### config.mk
export PLATFORM = asap7
export DESIGN_NAME = ov7670_config_sequencer_flat
export DESIGN_NICKNAME = d
export VERILOG_FILES = /design/src/rtl/ov7670_config_sequencer_if.sv /design/src/rtl/ov7670_config_sequencer.sv /design/src/flat_wrapper.sv
export SDC_FILE = /design/constraint.sdc
export NUM_CORES = 1
export LEC_CHECK = 0
export BUFFER_PORTS_ARGS = -buffer_cell BUFx2_ASAP7_75t_R
export CAP_MARGIN = 25
export CORE_ASPECT_RATIO = 0.75
export CORE_MARGIN = 2
export CORE_UTILIZATION = 25
export CORNER = TC
export DETAILED_ROUTE_END_ITERATION = 16
export GPL_TIMING_DRIVEN = 0
export PLACE_DENSITY = 0.56
export SYNTH_ARGS = -nofsm -noshare
export SYNTH_HDL_FRONTEND = slang
export SYNTH_SLANG_ARGS = --single-unit
### constraint.sdc
# times in ps, capacitances in fF
create_clock -name clk -period 250 [get_ports clk]
set_input_delay 12.5 -clock clk [delete_from_list [all_inputs] [get_ports clk]]
set_output_delay 12.5 -clock clk [all_outputs]
set_load 5 [all_outputs]
### src/rtl/ov7670_config_sequencer_if.sv
// ----------------------------------------------------------------------------
// ov7670_config_sequencer_if
//
// Register-write handshake between the OV7670 configuration sequencer and the
// SCCB write controller.
//   wr_req       sequencer -> controller : write request, held until wr_ack
//   wr_reg_addr  sequencer -> controller : register address, stable until wr_done
//   wr_reg_data  sequencer -> controller : register data, stable until wr_done
//   wr_ack       controller -> sequencer : request accepted
//   wr_done      controller -> sequencer : one-cycle pulse, transaction finished
//   wr_nack      controller -> sequencer : slave NACK, meaningful with wr_done
// modport master is the sequencer side, modport slave the controller side.
// ----------------------------------------------------------------------------
interface ov7670_config_sequencer_if;
  logic       wr_req;
  logic [7:0] wr_reg_addr;
  logic [7:0] wr_reg_data;
  logic       wr_ack;
  logic       wr_done;
  logic       wr_nack;

  modport master (
    output wr_req, wr_reg_addr, wr_reg_data,
    input  wr_ack, wr_done, wr_nack
  );

  modport slave (
    input  wr_req, wr_reg_addr, wr_reg_data,
    output wr_ack, wr_done, wr_nack
  );
endinterface

### src/rtl/ov7670_config_sequencer.sv
// ----------------------------------------------------------------------------
// ov7670_config_sequencer
//
// Walks the OV7670 register-configuration ROM and hands each address/data pair
// to the SCCB write controller. 16'hFFFF ends the table, 16'hFFF0 inserts a
// settle delay of DELAY_CYCLES clocks. NACKed writes are retried up to
// MAX_RETRIES extra times before the pass is abandoned.
//
// Ports
//   clk                clock, rising edge
//   reset              asynchronous active-low reset
//   i_start            one-cycle pulse, starts a pass when idle
//   o_rom_addr         ROM address (ROM answers one cycle later)
//   i_rom_dout         ROM data: [15:8] register address, [7:0] register data
//   wr                 write handshake to the SCCB controller (master side)
//   o_busy             pass in progress
//   o_done             level, last pass completed
//   o_error            level, last pass ran out of retries
//   o_entries_written  ACKed writes in the current/last pass (saturating)
// ----------------------------------------------------------------------------
module ov7670_config_sequencer #(
  parameter int ROM_DEPTH    = 256,
  parameter int DELAY_CYCLES = 500_000,
  parameter int MAX_RETRIES  = 3
) (
  input  logic                             clk,
  input  logic                             reset,
  input  logic                             i_start,
  output logic [7:0]                       o_rom_addr,
  input  logic [15:0]                      i_rom_dout,
  ov7670_config_sequencer_if.master        wr,
  output logic                             o_busy,
  output logic                             o_done,
  output logic                             o_error,
  output logic [7:0]                       o_entries_written
);

  localparam logic [3:0] S_IDLE      = 4'd0;
  localparam logic [3:0] S_FETCH     = 4'd1;
  localparam logic [3:0] S_DECODE    = 4'd2;
  localparam logic [3:0] S_REQ       = 4'd3;
  localparam logic [3:0] S_WAIT_DONE = 4'd4;
  localparam logic [3:0] S_DELAY     = 4'd5;
  localparam logic [3:0] S_ADVANCE   = 4'd6;
  localparam logic [3:0] S_FINISH    = 4'd7;
  localparam logic [3:0] S_FAIL      = 4'd8;

  localparam logic [15:0] END_MARKER   = 16'hFFFF;
  localparam logic [15:0] DELAY_MARKER = 16'hFFF0;

  // Delay counter holds DELAY_CYCLES-1 down to 0, retry counter 0..MAX_RETRIES.
  localparam int DW = (DELAY_CYCLES > 1) ? $clog2(DELAY_CYCLES) : 1;
  localparam int RW = (MAX_RETRIES > 0) ? $clog2(MAX_RETRIES + 1) : 1;

  localparam logic [DW-1:0] DELAY_LOAD = DW'(DELAY_CYCLES - 1);
  localparam logic [RW-1:0] RETRY_MAX  = RW'(MAX_RETRIES);
  localparam logic [7:0]    LAST_ADDR  = 8'(ROM_DEPTH - 1);

  logic [3:0]    r_state;
  logic [7:0]    r_rom_addr;
  logic [RW-1:0] r_retry_cnt;
  logic [DW-1:0] r_delay_cnt;
  logic          r_wr_req;
  logic [7:0]    r_wr_reg_addr;
  logic [7:0]    r_wr_reg_data;
  logic          r_busy;
  logic          r_done;
  logic          r_error;
  logic [7:0]    r_entries_written;

  // NOTE: every register, including the datapath latches, is cleared by the
  // asynchronous reset so a reset mid-pass leaves no partial state behind and
  // wr_req falls without waiting for a clock edge.
  always_ff @(posedge clk or negedge reset) begin
    if (!reset) begin
      r_state           <= S_IDLE;
      r_rom_addr        <= '0;
      r_retry_cnt       <= '0;
      r_delay_cnt       <= '0;
      r_wr_req          <= 1'b0;
      r_wr_reg_addr     <= '0;
      r_wr_reg_data     <= '0;
      r_busy            <= 1'b0;
      r_done            <= 1'b0;
      r_error           <= 1'b0;
      r_entries_written <= '0;
    end else begin
      // NOTE: non-blocking assignments throughout, so every branch reads the
      // state as it was before this edge regardless of statement order.
      case (r_state)
        S_IDLE: begin
          if (i_start) begin
            r_rom_addr        <= '0;
            r_retry_cnt       <= '0;
            r_entries_written <= '0;
            r_done            <= 1'b0;
            r_error           <= 1'b0;
            r_busy            <= 1'b1;
            r_state           <= S_FETCH;
          end
        end

        // ROM data for the new address arrives one cycle after it changes.
        S_FETCH: r_state <= S_DECODE;

        S_DECODE: begin
          if (i_rom_dout == END_MARKER) begin
            r_state <= S_FINISH;
          end else if (i_rom_dout == DELAY_MARKER) begin
            r_delay_cnt <= DELAY_LOAD;
            r_state     <= S_DELAY;
          end else begin
            r_wr_reg_addr <= i_rom_dout[15:8];
            r_wr_reg_data <= i_rom_dout[7:0];
            r_wr_req      <= 1'b1;
            r_state       <= S_REQ;
          end
        end

        // A wr_done arriving before the ack is not ours and is ignored.
        S_REQ: begin
          if (wr.wr_ack) begin
            r_wr_req <= 1'b0;
            r_state  <= S_WAIT_DONE;
          end
        end

        S_WAIT_DONE: begin
          if (wr.wr_done) begin
            if (!wr.wr_nack) begin
              if (r_entries_written != 8'hFF) begin
                r_entries_written <= r_entries_written + 8'd1;
              end
              r_state <= S_ADVANCE;
            end else if (r_retry_cnt < RETRY_MAX) begin
              // Address/data registers are untouched, so the retry repeats
              // the exact same write.
              r_retry_cnt <= r_retry_cnt + RW'(1);
              r_wr_req    <= 1'b1;
              r_state     <= S_REQ;
            end else begin
              r_state <= S_FAIL;
            end
          end
        end

        S_DELAY: begin
          if (r_delay_cnt == '0) begin
            r_state <= S_ADVANCE;
          end else begin
            r_delay_cnt <= r_delay_cnt - DW'(1);
          end
        end

        // The last ROM index finishes the pass instead of wrapping to 0.
        S_ADVANCE: begin
          r_retry_cnt <= '0;
          if (r_rom_addr == LAST_ADDR) begin
            r_state <= S_FINISH;
          end else begin
            r_rom_addr <= r_rom_addr + 8'd1;
            r_state    <= S_FETCH;
          end
        end

        S_FINISH: begin
          r_done  <= 1'b1;
          r_busy  <= 1'b0;
          r_state <= S_IDLE;
        end

        S_FAIL: begin
          r_error <= 1'b1;
          r_busy  <= 1'b0;
          r_state <= S_IDLE;
        end

        default: r_state <= S_IDLE;
      endcase
    end
  end

  assign o_rom_addr        = r_rom_addr;
  assign wr.wr_req         = r_wr_req;
  assign wr.wr_reg_addr    = r_wr_reg_addr;
  assign wr.wr_reg_data    = r_wr_reg_data;
  assign o_busy            = r_busy;
  assign o_done            = r_done;
  assign o_error           = r_error;
  assign o_entries_written = r_entries_written;

endmodule

### src/flat_wrapper.sv
// flat-port wrapper written by rule: the top's interface ports become plain ports
module ov7670_config_sequencer_flat 
#(
  parameter int ROM_DEPTH    = 256,
  parameter int DELAY_CYCLES = 500_000,
  parameter int MAX_RETRIES  = 3
)
  (clk, reset, i_start, o_rom_addr, i_rom_dout, o_busy, o_done, o_error, o_entries_written, wr_wr_req, wr_wr_reg_addr, wr_wr_reg_data, wr_wr_ack, wr_wr_done, wr_wr_nack);
  ov7670_config_sequencer_if wr_i ();
  input  logic clk;
  input  logic reset;
  input  logic i_start;
  output logic [7:0] o_rom_addr;
  input  logic [15:0] i_rom_dout;
  output logic o_busy;
  output logic o_done;
  output logic o_error;
  output logic [7:0] o_entries_written;
  output wire logic [$bits(wr_i.wr_req)-1:0] wr_wr_req;
  output wire logic [$bits(wr_i.wr_reg_addr)-1:0] wr_wr_reg_addr;
  output wire logic [$bits(wr_i.wr_reg_data)-1:0] wr_wr_reg_data;
  input wire logic [$bits(wr_i.wr_ack)-1:0] wr_wr_ack;
  input wire logic [$bits(wr_i.wr_done)-1:0] wr_wr_done;
  input wire logic [$bits(wr_i.wr_nack)-1:0] wr_wr_nack;
  assign wr_wr_req = wr_i.wr_req;
  assign wr_wr_reg_addr = wr_i.wr_reg_addr;
  assign wr_wr_reg_data = wr_i.wr_reg_data;
  assign wr_i.wr_ack = wr_wr_ack;
  assign wr_i.wr_done = wr_wr_done;
  assign wr_i.wr_nack = wr_wr_nack;
  ov7670_config_sequencer #(.ROM_DEPTH(ROM_DEPTH), .DELAY_CYCLES(DELAY_CYCLES), .MAX_RETRIES(MAX_RETRIES)) u_core (.clk(clk), .reset(reset), .i_start(i_start), .o_rom_addr(o_rom_addr), .i_rom_dout(i_rom_dout), .wr(wr_i), .o_busy(o_busy), .o_done(o_done), .o_error(o_error), .o_entries_written(o_entries_written));
endmodule
==> results of run 1 <==
-- per-layer routing --
layer / vias up / GRT usage [%]
M7: - / 0
M5: 0 / 0.832
M3: 225 / 7.95
M6: 0 / 0
M4: 26 / 3.03
M1: 1655 / -
M2: 2436 / 11.2
-- kinds of logic after synthesis --
logic type	count (synthesis)	share of synthesized area, %
AND/OR/NAND/NOR	133	24.2
AO/OA/AOI/OAI	101	22.7
buffers and inverters	76	8.23
flip-flops	61	43.8
XOR/XNOR	3	0.912
other	1	0.0829
-- stage by stage --
stage                     std cells  utilization (%)  area, µm²
after floorplan                 435                -       55.8
after global placement          584             30.2       62.6
after detailed placement        584             30.2       62.6
after CTS                       661             34.0       70.4
after global routing            671             34.7       72.0
final                           671             34.7       72.0
-- cells in the final DEF (no fill, tap or decap), types with 4 or more instances in the layout --
cell type / count
AND2x2: 17
AND3x1: 15
AND4x1: 22
AO21x1: 24
AO221x1: 4
AO31x2: 4
AOI21x1: 13
BUFx2: 97
BUFx3: 29
BUFx4: 9
BUFx6f: 18
DFFASRHQNx1: 61
INVx1: 59
NAND2x1: 11
NAND2x2: 10
NOR2x1: 7
OA211x2: 11
OA21x2: 24
OAI21x1: 5
OR3x1: 19
OR4x1: 5
TIEHIx1: 61
-- final cells by class --
type | instances | area (µm²)
fill | 952 | 135
multi-input combinational | 237 | 26.7
sequential | 61 | 23.1
timing repair buffer | 130 | 10.5
inverter | 62 | 2.77
tap | 92 | 2.68
tie | 61 | 2.67
clock buffer | 15 | 1.79
buffer | 13 | 1.79
-- flip-flops by register name, indices dropped and copies added (netlist names) --
register and cells:
u_core.o_done 1, u_core.r_retry_cnt 2, u_core.o_error 1, u_core.r_state 4, u_core.wr.wr_reg_addr 8, u_core.o_rom_addr 8, u_core.wr.wr_reg_data 8, u_core.o_busy 1
u_core.o_entries_written 8, u_core.wr.wr_req 1, u_core.r_delay_cnt 19
-- worst max path at each step --
stage                                startpoint                     end  cells after the start
after CTS                 u_core.r_delay_cnt[2]   u_core.r_delay_cnt[7]                      6
after detailed placement  u_core.r_delay_cnt[0]   u_core.r_delay_cnt[7]                      6
final                     u_core.r_delay_cnt[2]       u_core.r_state[2]                      7
after global placement    u_core.r_delay_cnt[0]   u_core.r_delay_cnt[7]                      6
after global routing          u_core.r_state[1]  u_core.r_delay_cnt[17]                      7
after floorplan               u_core.r_state[0]    u_core.o_rom_addr[3]                      7
-- critical path, cell delays in order (launching register included) --
cell and delay [ps]:
DFFASRHQNx1 74, AND4x2 50, AND3x1 31, BUFx6f 21, AO21x2 25, BUFx6f 21
AO31x2 21, OA21x2 22
-- Yosys cell counts, types with 3 or more instances --
cell type,n,area (µm²)
AND5x1,5,0.583
AO221x1,4,0.583
INVx1,60,2.62
OR2x2,3,0.262
AND3x1,17,1.49
OA211x2,11,1.28
OAI21x1,5,0.583
NAND2x1,20,1.75
AOI21x1,13,1.52
BUFx2,7,0.510
AND2x2,19,1.66
AND4x1,22,2.25
XNOR2x2,3,0.481
AOI211x1,3,0.525
OR5x1,3,0.350
AO21x1,24,2.10
OR3x1,21,1.84
OAI22x1,3,0.437
DFFASRHQNx1,61,23.1
AO31x2,4,0.933
OA21x2,24,2.45
BUFx6f,5,0.729
NAND3x1,3,0.481
NOR2x1,9,0.787
OR4x1,5,0.510
-- timing repair --
action,4_1_cts,5_1_grt
hold buffers,36,0
resized for setup,17,14
setup buffers,22,11
endpoints found under the hold margin,22,0
pin swaps,14,7
cloned,4,0
setup endpoints to repair,57,57
-- report_power, final --
| part | switching (mW) | internal [mW] |
|---|---|---|
| clock | 0.0998 | 0.129 |
| combinational | 0.501 | 0.459 |
| sequential | 0.0904 | 0.382 |
| total | 0.691 | 0.970 |
==> results.yml, run 1 <==
route:
  drtAntennaViolNets: 0
  wl_um: 1310
  viasPerCell: 6.47
  vias: 4342
  dr.pass1.iters: 4
  wl_per_cell_um: 1.95
  first_iter_violations: 106
  drc: 0
  wl_m2_um: 569
  dr_wl_m4_um: 154
  highest_layer: "M5"
  dr_wl_m3_um: 568
pwr:
  finalPower_mw: 1.66
  leakage_nw: 57.7
  power_density_nw_per_um2: 23100
  vdd_ir_drop_max_v: 0.00539
worst_hold_path:
  min_path_type: "in -> async"
grt:
  grt_use_total_pct: 4.67
  grt_max_degree: 62
  grt_pass1_vias: 3965
  grt_pass1_wl_um: 2090
  overflow: 0
synthesis:
  syn_area_per_cell_um2: 0.141
  synth_area_um2: 52.8
  synth.distinct_cells: 42
  yosysWarningCount: 1
  synthFlopType: "DFFASRHQNx1"
  syn_inst: 375
  ys_ff_latch: 61
  seq_area_frac_synth_pct: 43.8
  async_flop_share_pct: 100
finish:
  area_delta_synth_final_pct: 36.5
  drive_above_1_share_pct: 43.5
  n_antenna_cell: 0
  fin_nets: 597
sta:
  skew_ps: 3.83
  final.setup.tns_ps: -1455
  hold_ws_ps: 3.39
  fmax_ghz: 3.48
  setup_violations: 56
  fin_crit_ps: 287
  fin_ws_ps: -37.2
  drv_slew: 0
  worst_slew_pin_slew_ps: 285
  rsz0062_at_grt: "yes"
  post-route-period-util_pct: 115
  final-hold-violation-count: 0
  relSlewSlack_pct: 11.0
worst_setup_path:
  path_class: "reg -> reg"
  cp.required_ps: 294
  crit_fanout: 6
  cp_data_arrival_time_ps: 331
  critPathLaunchType: "register"
  reg2reg_depth: 7
  endpoint_kind: "register"
  r2r-start: "u_core.r_delay_cnt[2]"
  r2r_slack_ps: -37
  rr_endpoint: "u_core.r_state[2]"
outcome:
  outcome: "finished, violations left"
  violations: "setup timing"
floorplan:
  io-pin-count: 58
  rows: 46
  start_util_pct: 25.5
  dieWidth_um: 20.8
  die-area_um2: 344
  core-area_um2: 207
  die-height_um: 16.6
cts:
  cts-buffers-inserted: 9
  clk_latency_ps: 62
  cts_tree: "done"
  clock_path_buffers: 2
  ctsRootBufferMaster: "BUFx4"
  clock_sinks: 61
  clk_pin_slew_ps: 20
  h-tree-depth: 3
run:
  drv_cap: 0
place:
  hpwl_um: 929
  portBuffers: 57
  preCtsSetupSlack_ps: -60.3
  place_congestion: 0.563
(Power assumes the default switching activity.)
==> run 2, diff against run 1 <==
BUFFER_PORTS_ARGS = -buffer_cell BUFx3_ASAP7_75t_R   (was -buffer_cell BUFx2_ASAP7_75t_R)
CORE_ASPECT_RATIO = 1.4   (was 0.75)
CORE_MARGIN = unset   (was 2)
==> run 2 against run 1 <==
The run still ends with setup timing unresolved. Global-route usage up 1.5 points. Clock power up 4%. Die area decreased by 20%. Routed wire length increased by 2.8%. Critical path depth is the same. First-iteration DRC count down 13%. Clock skew grew 0.25 ps. Cell area increased by 5.7%. Sequential share of layout area decreased by 1.7 points.
==> results.yml, run 2 (synthesis results as in run 1) <==
finish:
  n_antenna_cell: 0
  regMostFlops: "u_core.r_delay_cnt"
  fin_nets: 619
  drive_above_1_share_pct: 46.3
  largest_reg_flops: 19
  fillers: 986
  area_delta_synth_final_pct: 44.3
  final_common_cell: "BUFx3"
  final_util_pct: 36.7
  final_cell_mix: "96 x BUFx3, 61 x DFFASRHQNx1, 61 x TIEHIx1"
place:
  place_congestion: 0.570
  hpwl_um: 905
  preCtsSetupSlack_ps: -59.8
  portBuffers: 57
route:
  drc: 0
  dr_wl_m3_um: 752
  vias: 4469
  drtAntennaViolNets: 0
  wl_per_cell_um: 1.85
  wl_um: 1350
  viasPerCell: 6.14
  wl_m2_um: 470
  first_iter_violations: 92
  dr_wl_m4_um: 78
  dr.pass1.iters: 4
outcome:
  violations: "setup timing"
  outcome: "finished, violations left"
worst_setup_path:
  path_class: "reg -> reg"
  cp_data_arrival_time_ps: 334
  critPathLaunchType: "register"
  reg2reg_depth: 7
  r2r-start: "u_core.r_state[0]"
  endpoint_kind: "register"
  r2r_slack_ps: -38
  crit_fanout: 7
  cp.required_ps: 296
  rr_endpoint: "u_core.o_rom_addr[3]"
floorplan:
  dieWidth_um: 14.3
  die-area_um2: 274
  io-pin-count: 58
  start_util_pct: 25.4
  rows: 63
  core-area_um2: 208
  die-height_um: 19.2
pwr:
  comb_power_share_pct: 60.4
  vdd_ir_drop_max_v: 0.00459
  p_switching_mw: 0.727
  p_seq_share_pct: 26.1
  finalPower_mw: 1.77
  power_density_nw_per_um2: 23200
  leakage_nw: 64.3
  p_int_mw: 1.04
  p_clk_share_pct: 13.5
  p_sw_share_pct: 41.1
cts:
  ctsRootBufferMaster: "BUFx4"
  cts_tree: "done"
  h-tree-depth: 3
  cts-buffers-inserted: 9
  clk_pin_slew_ps: 22
  clk_latency_ps: 64
  clock_path_buffers: 2
  clock_sinks: 61
sta:
  drv_slew: 0
  fmax_ghz: 3.48
  setup_violations: 57
  skew_ps: 4.08
  rsz0062_at_grt: "yes"
  fin_ws_ps: -37.6
  final-hold-violation-count: 0
  relSlewSlack_pct: 50.0
  fin_crit_ps: 288
  post-route-period-util_pct: 115
  worst_slew_pin_slew_ps: 160
run:
  drv_cap: 0
grt:
  grt_pass1_wl_um: 2150
  grt_max_degree: 48
  overflow: 0
  grt_pass1_vias: 4415
  grt_use_total_pct: 6.18
worst_hold_path:
  min_path_type: "in -> async"
-- run 2: metal layers --
| metal | global-route usage, % | share of wire, % | up-vias |
|---|---|---|---|
| M1 | - | - | 1701 |
| M2 | 11.7 | 35 | 2508 |
| M3 | 14.2 | 56 | 216 |
| M4 | 1.36 | 5.8 | 44 |
| M5 | 2.59 | 3.4 | 0 |
| M6 | 0 | 0 | 0 |
| M7 | 0 | 0 | - |
-- run 2: cell type report --
type	instances	area (µm²)	share of cell area, %
sequential	61	23.1	30.4
clock buffer	14	1.72	2.26
timing repair buffer	151	13.5	17.7
tie	61	2.67	3.50
multi-input combinational	238	26.7	35.0
tap	126	3.67	4.83
buffer	13	1.87	2.45
inverter	62	2.78	3.66
clock inverter	2	0.160	0.211
-- run 2: worst max-delay path by stage --
stage | from | end | slack (ps) | cells after the start
floorplan | u_core.r_state[0] | u_core.o_rom_addr[3] | -35 | 7
global placement | u_core.r_delay_cnt[2] | u_core.r_delay_cnt[7] | -59 | 6
detailed placement | u_core.r_delay_cnt[0] | u_core.r_delay_cnt[7] | -60 | 6
CTS | u_core.r_state[0] | u_core.o_rom_addr[3] | -38 | 7
global route | u_core.r_state[0] | u_core.o_rom_addr[3] | -45 | 7
finish | u_core.r_state[0] | u_core.o_rom_addr[3] | -38 | 7
-- run 2: through the flow --
step | TNS (ps) | std cells | hold slack (ps) | instance area, µm²
floorplan | -722 | 435 | -8.66 | 55.8
global placement | -1885 | 618 | 32.4 | 64.4
detailed placement | -1978 | 618 | 32.5 | 64.4
CTS | -1306 | 717 | 0.980 | 74.4
global route | -1718 | 728 | 0.359 | 76.1
finish | -1368 | 728 | 0.246 | 76.1
-- run 2: what timing repair did --
| action | in CTS | in global routing |
|---|---|---|
| cloned | 7 | 0 |
| hold endpoints to repair | 83 | 4 |
| hold buffers | 38 | 4 |
| gates resized for setup | 31 | 18 |
| endpoints found under the setup margin | 57 | 59 |
| setup buffers | 38 | 9 |
| pin swaps | 18 | 21 |
-- run 2: worst max-delay path, cell delays in order, from the launching register on --
cell	delay, ps
DFFASRHQNx1	67
BUFx12	33
AND3x2	24
OA211x2	41
OR3x2	41
BUFx6f	24
AOI21x1	11
OA211x2	27
-- run 2: power by group through the flow --
stage,clock network [mW],registers [mW],logic [mW]
detailed placement,0,0.482,0.809
CTS,0.241,0.452,1.02
floorplan,0,0.469,0.643
global placement,0,0.480,0.804
global route,0.252,0.467,1.11
finish,0.238,0.461,1.07
==> run 3, diff against run 2 <==
==> constraint.sdc (replaced) <==
# times in ps, capacitances in fF
create_clock -name clk -period 250 [get_ports clk]
set_input_delay 25 -clock clk [delete_from_list [all_inputs] [get_ports clk]]
set_output_delay 25 -clock clk [all_outputs]
set_load 5 [all_outputs]
==> run 3 against run 2 <==
The run still ends with setup timing unresolved. Cell area is 0.77% lower. Clock power hardly changed. Register-to-register slack hardly changed. Sequential power is essentially flat. Critical path depth did not move. Global-route usage decreased by 0.078 points. Critical endpoint unchanged. Largest power group unchanged.
==> results.yml, run 3 (synthesis results as in run 1) <==
finish:
  multiInputGateArea_um2: 26.7
  regMostFlops: "u_core.r_delay_cnt"
  final_cell_mix: "96 x BUFx3, 61 x DFFASRHQNx1, 61 x TIEHIx1"
  final_common_cell: "BUFx3"
  n_antenna_cell: 0
  seq_area_um2: 23.1
  fin_nets: 611
  fillers: 992
  drive_above_1_share_pct: 45.6
  layout.cells.non_filler: 720
  area_delta_synth_final_pct: 43.2
  largest_reg_flops: 19
route:
  drtAntennaViolNets: 0
  dr.pass1.iters: 4
  drc: 0
  wl_um: 1320
  vias: 4405
  first_iter_violations: 77
  viasPerCell: 6.12
  wl_per_cell_um: 1.83
sta:
  fin_crit_ps: 288
  skew_ps: 3.92
  post-route-period-util_pct: 115
  hold_ws_ps: 5.46
  rsz0062_at_grt: "yes"
  final-hold-violation-count: 0
  fin_ws_ps: -38.0
  relSlewSlack_pct: 41.5
  worst_slew_pin_slew_ps: 187
  setup_violations: 58
  fmax_ghz: 3.47
  drv_slew: 0
cts:
  ctsRootBufferMaster: "BUFx4"
  clock_path_buffers: 2
  clock_sinks: 61
  h-tree-depth: 3
  cts-buffers-inserted: 9
  cts_tree: "done"
  clk_latency_ps: 63
  clk_pin_slew_ps: 22
grt:
  grt_pass1_vias: 4393
  grt_pass1_wl_um: 2130
  grt_use_total_pct: 6.10
  overflow: 0
  grt_max_degree: 62
pwr:
  leakage_nw: 63.8
  p_seq_share_pct: 26.1
  vdd_ir_drop_max_v: 0.00458
  p_sw_share_pct: 41.1
  p_int_mw: 1.04
  p_switching_mw: 0.726
  comb_power_share_pct: 60.4
  finalPower_mw: 1.77
  power_density_nw_per_um2: 23400
  p_clk_share_pct: 13.5
place:
  hpwl_um: 905
  place_congestion: 0.570
  portBuffers: 57
  preCtsSetupSlack_ps: -59.8
  placed_cells: 618
floorplan:
  io-pin-count: 58
  rows: 63
  die-area_um2: 274
  die-height_um: 19.2
  dieWidth_um: 14.3
  start_util_pct: 25.4
  core-area_um2: 208
worst_hold_path:
  min_path_type: "in -> async"
worst_setup_path:
  critical_path.max_stage_delay_ps: 67
  cp.required_ps: 296
  crit_chain: "BUFx12 > AND3x2 > OA211x2 > OR3x2 > BUFx6f > AOI21x1 > OA211x2"
  path_class: "reg -> reg"
  cp_data_arrival_time_ps: 334
  path_delay_family: "compound AO/OA/AOI/OAI gates"
  crit_fanout: 7
  worst-path-buf-inv: 2
  cpMostUsedCell: "OA211x2"
  endpoint_kind: "register"
  cpMaxStageDelayCell: "DFFASRHQNx1"
  critPathLaunchType: "register"
outcome:
  outcome: "finished, violations left"
  violations: "setup timing"
run:
  drv_cap: 0
[run 3: changes by cell type in the layout (fill, tap and decap cells not counted)]
cell | before | now
BUFx2 | 44 | 36
[run 3: worst reg2reg max path, stage delays in order, from the launching register on]
cell and delay [ps]:
DFFASRHQNx1 67, BUFx12 33, AND3x2 24, OA211x2 42, OR3x2 41, BUFx6f 24
AOI21x1 12, OA211x2 27
[run 3: metal layers]
layer	routed length [µm]	vias to the layer above	track usage (%)
M7	0	-	0
M6	0	0	0
M5	45	0	2.59
M4	77	44	1.42
M3	741	196	14.0
M2	456	2480	11.4
M1	-	1685	-
[run 3: repair_timing]
action	CTS	global route
gates resized for setup	31	18
pin swaps	18	21
hold buffers	33	1
setup buffers	38	9
endpoints found under the hold margin	79	1
gates cloned	7	0
setup endpoints to repair	57	59
[run 3: final timing paths]
path                              startpoint                           to  slack [ps]  depth (start not counted)
setup reg to reg           u_core.r_state[0]         u_core.o_rom_addr[3]         -38                          7
min in group clk                   wr_wr_ack             u_core.wr.wr_req           8                          4
max in group asynchronous              reset     u_core.wr.wr_reg_data[4]         202                          2
setup / recovery           u_core.r_state[0]         u_core.o_rom_addr[3]         -38                          7
hold / removal                         reset  u_core.o_entries_written[4]           5                          2
hold reg to reg               u_core.o_error               u_core.o_error          58                          1
[run 3: per-stage QoR]
step | util (%) | setup TNS (ps) | area (µm²)
finish | 36.4 | -1376 | 75.6
global route | 36.4 | -1718 | 75.6
CTS | 35.7 | -1306 | 74.0
detailed placement | 31.0 | -1978 | 64.4
global placement | 31.0 | -1885 | 64.4
floorplan | - | -722 | 55.8
[run 3: power groups by stage]
stage	clock network (mW)	logic, mW	registers, mW
CTS	0.241	1.02	0.452
floorplan	0	0.643	0.469
finish	0.238	1.07	0.462
global placement	0	0.804	0.480
detailed placement	0	0.809	0.482
global route	0.252	1.11	0.467
[run 3: cell type report]
cell class / count / area share [%]
inverter: 62 / 3.69
timing repair buffer: 143 / 17.1
clock inverter: 2 / 0.212
buffer: 13 / 2.47
tie: 61 / 3.53
clock buffer: 14 / 2.28
tap: 126 / 4.86
multi-input combinational: 238 / 35.3
sequential: 61 / 30.6
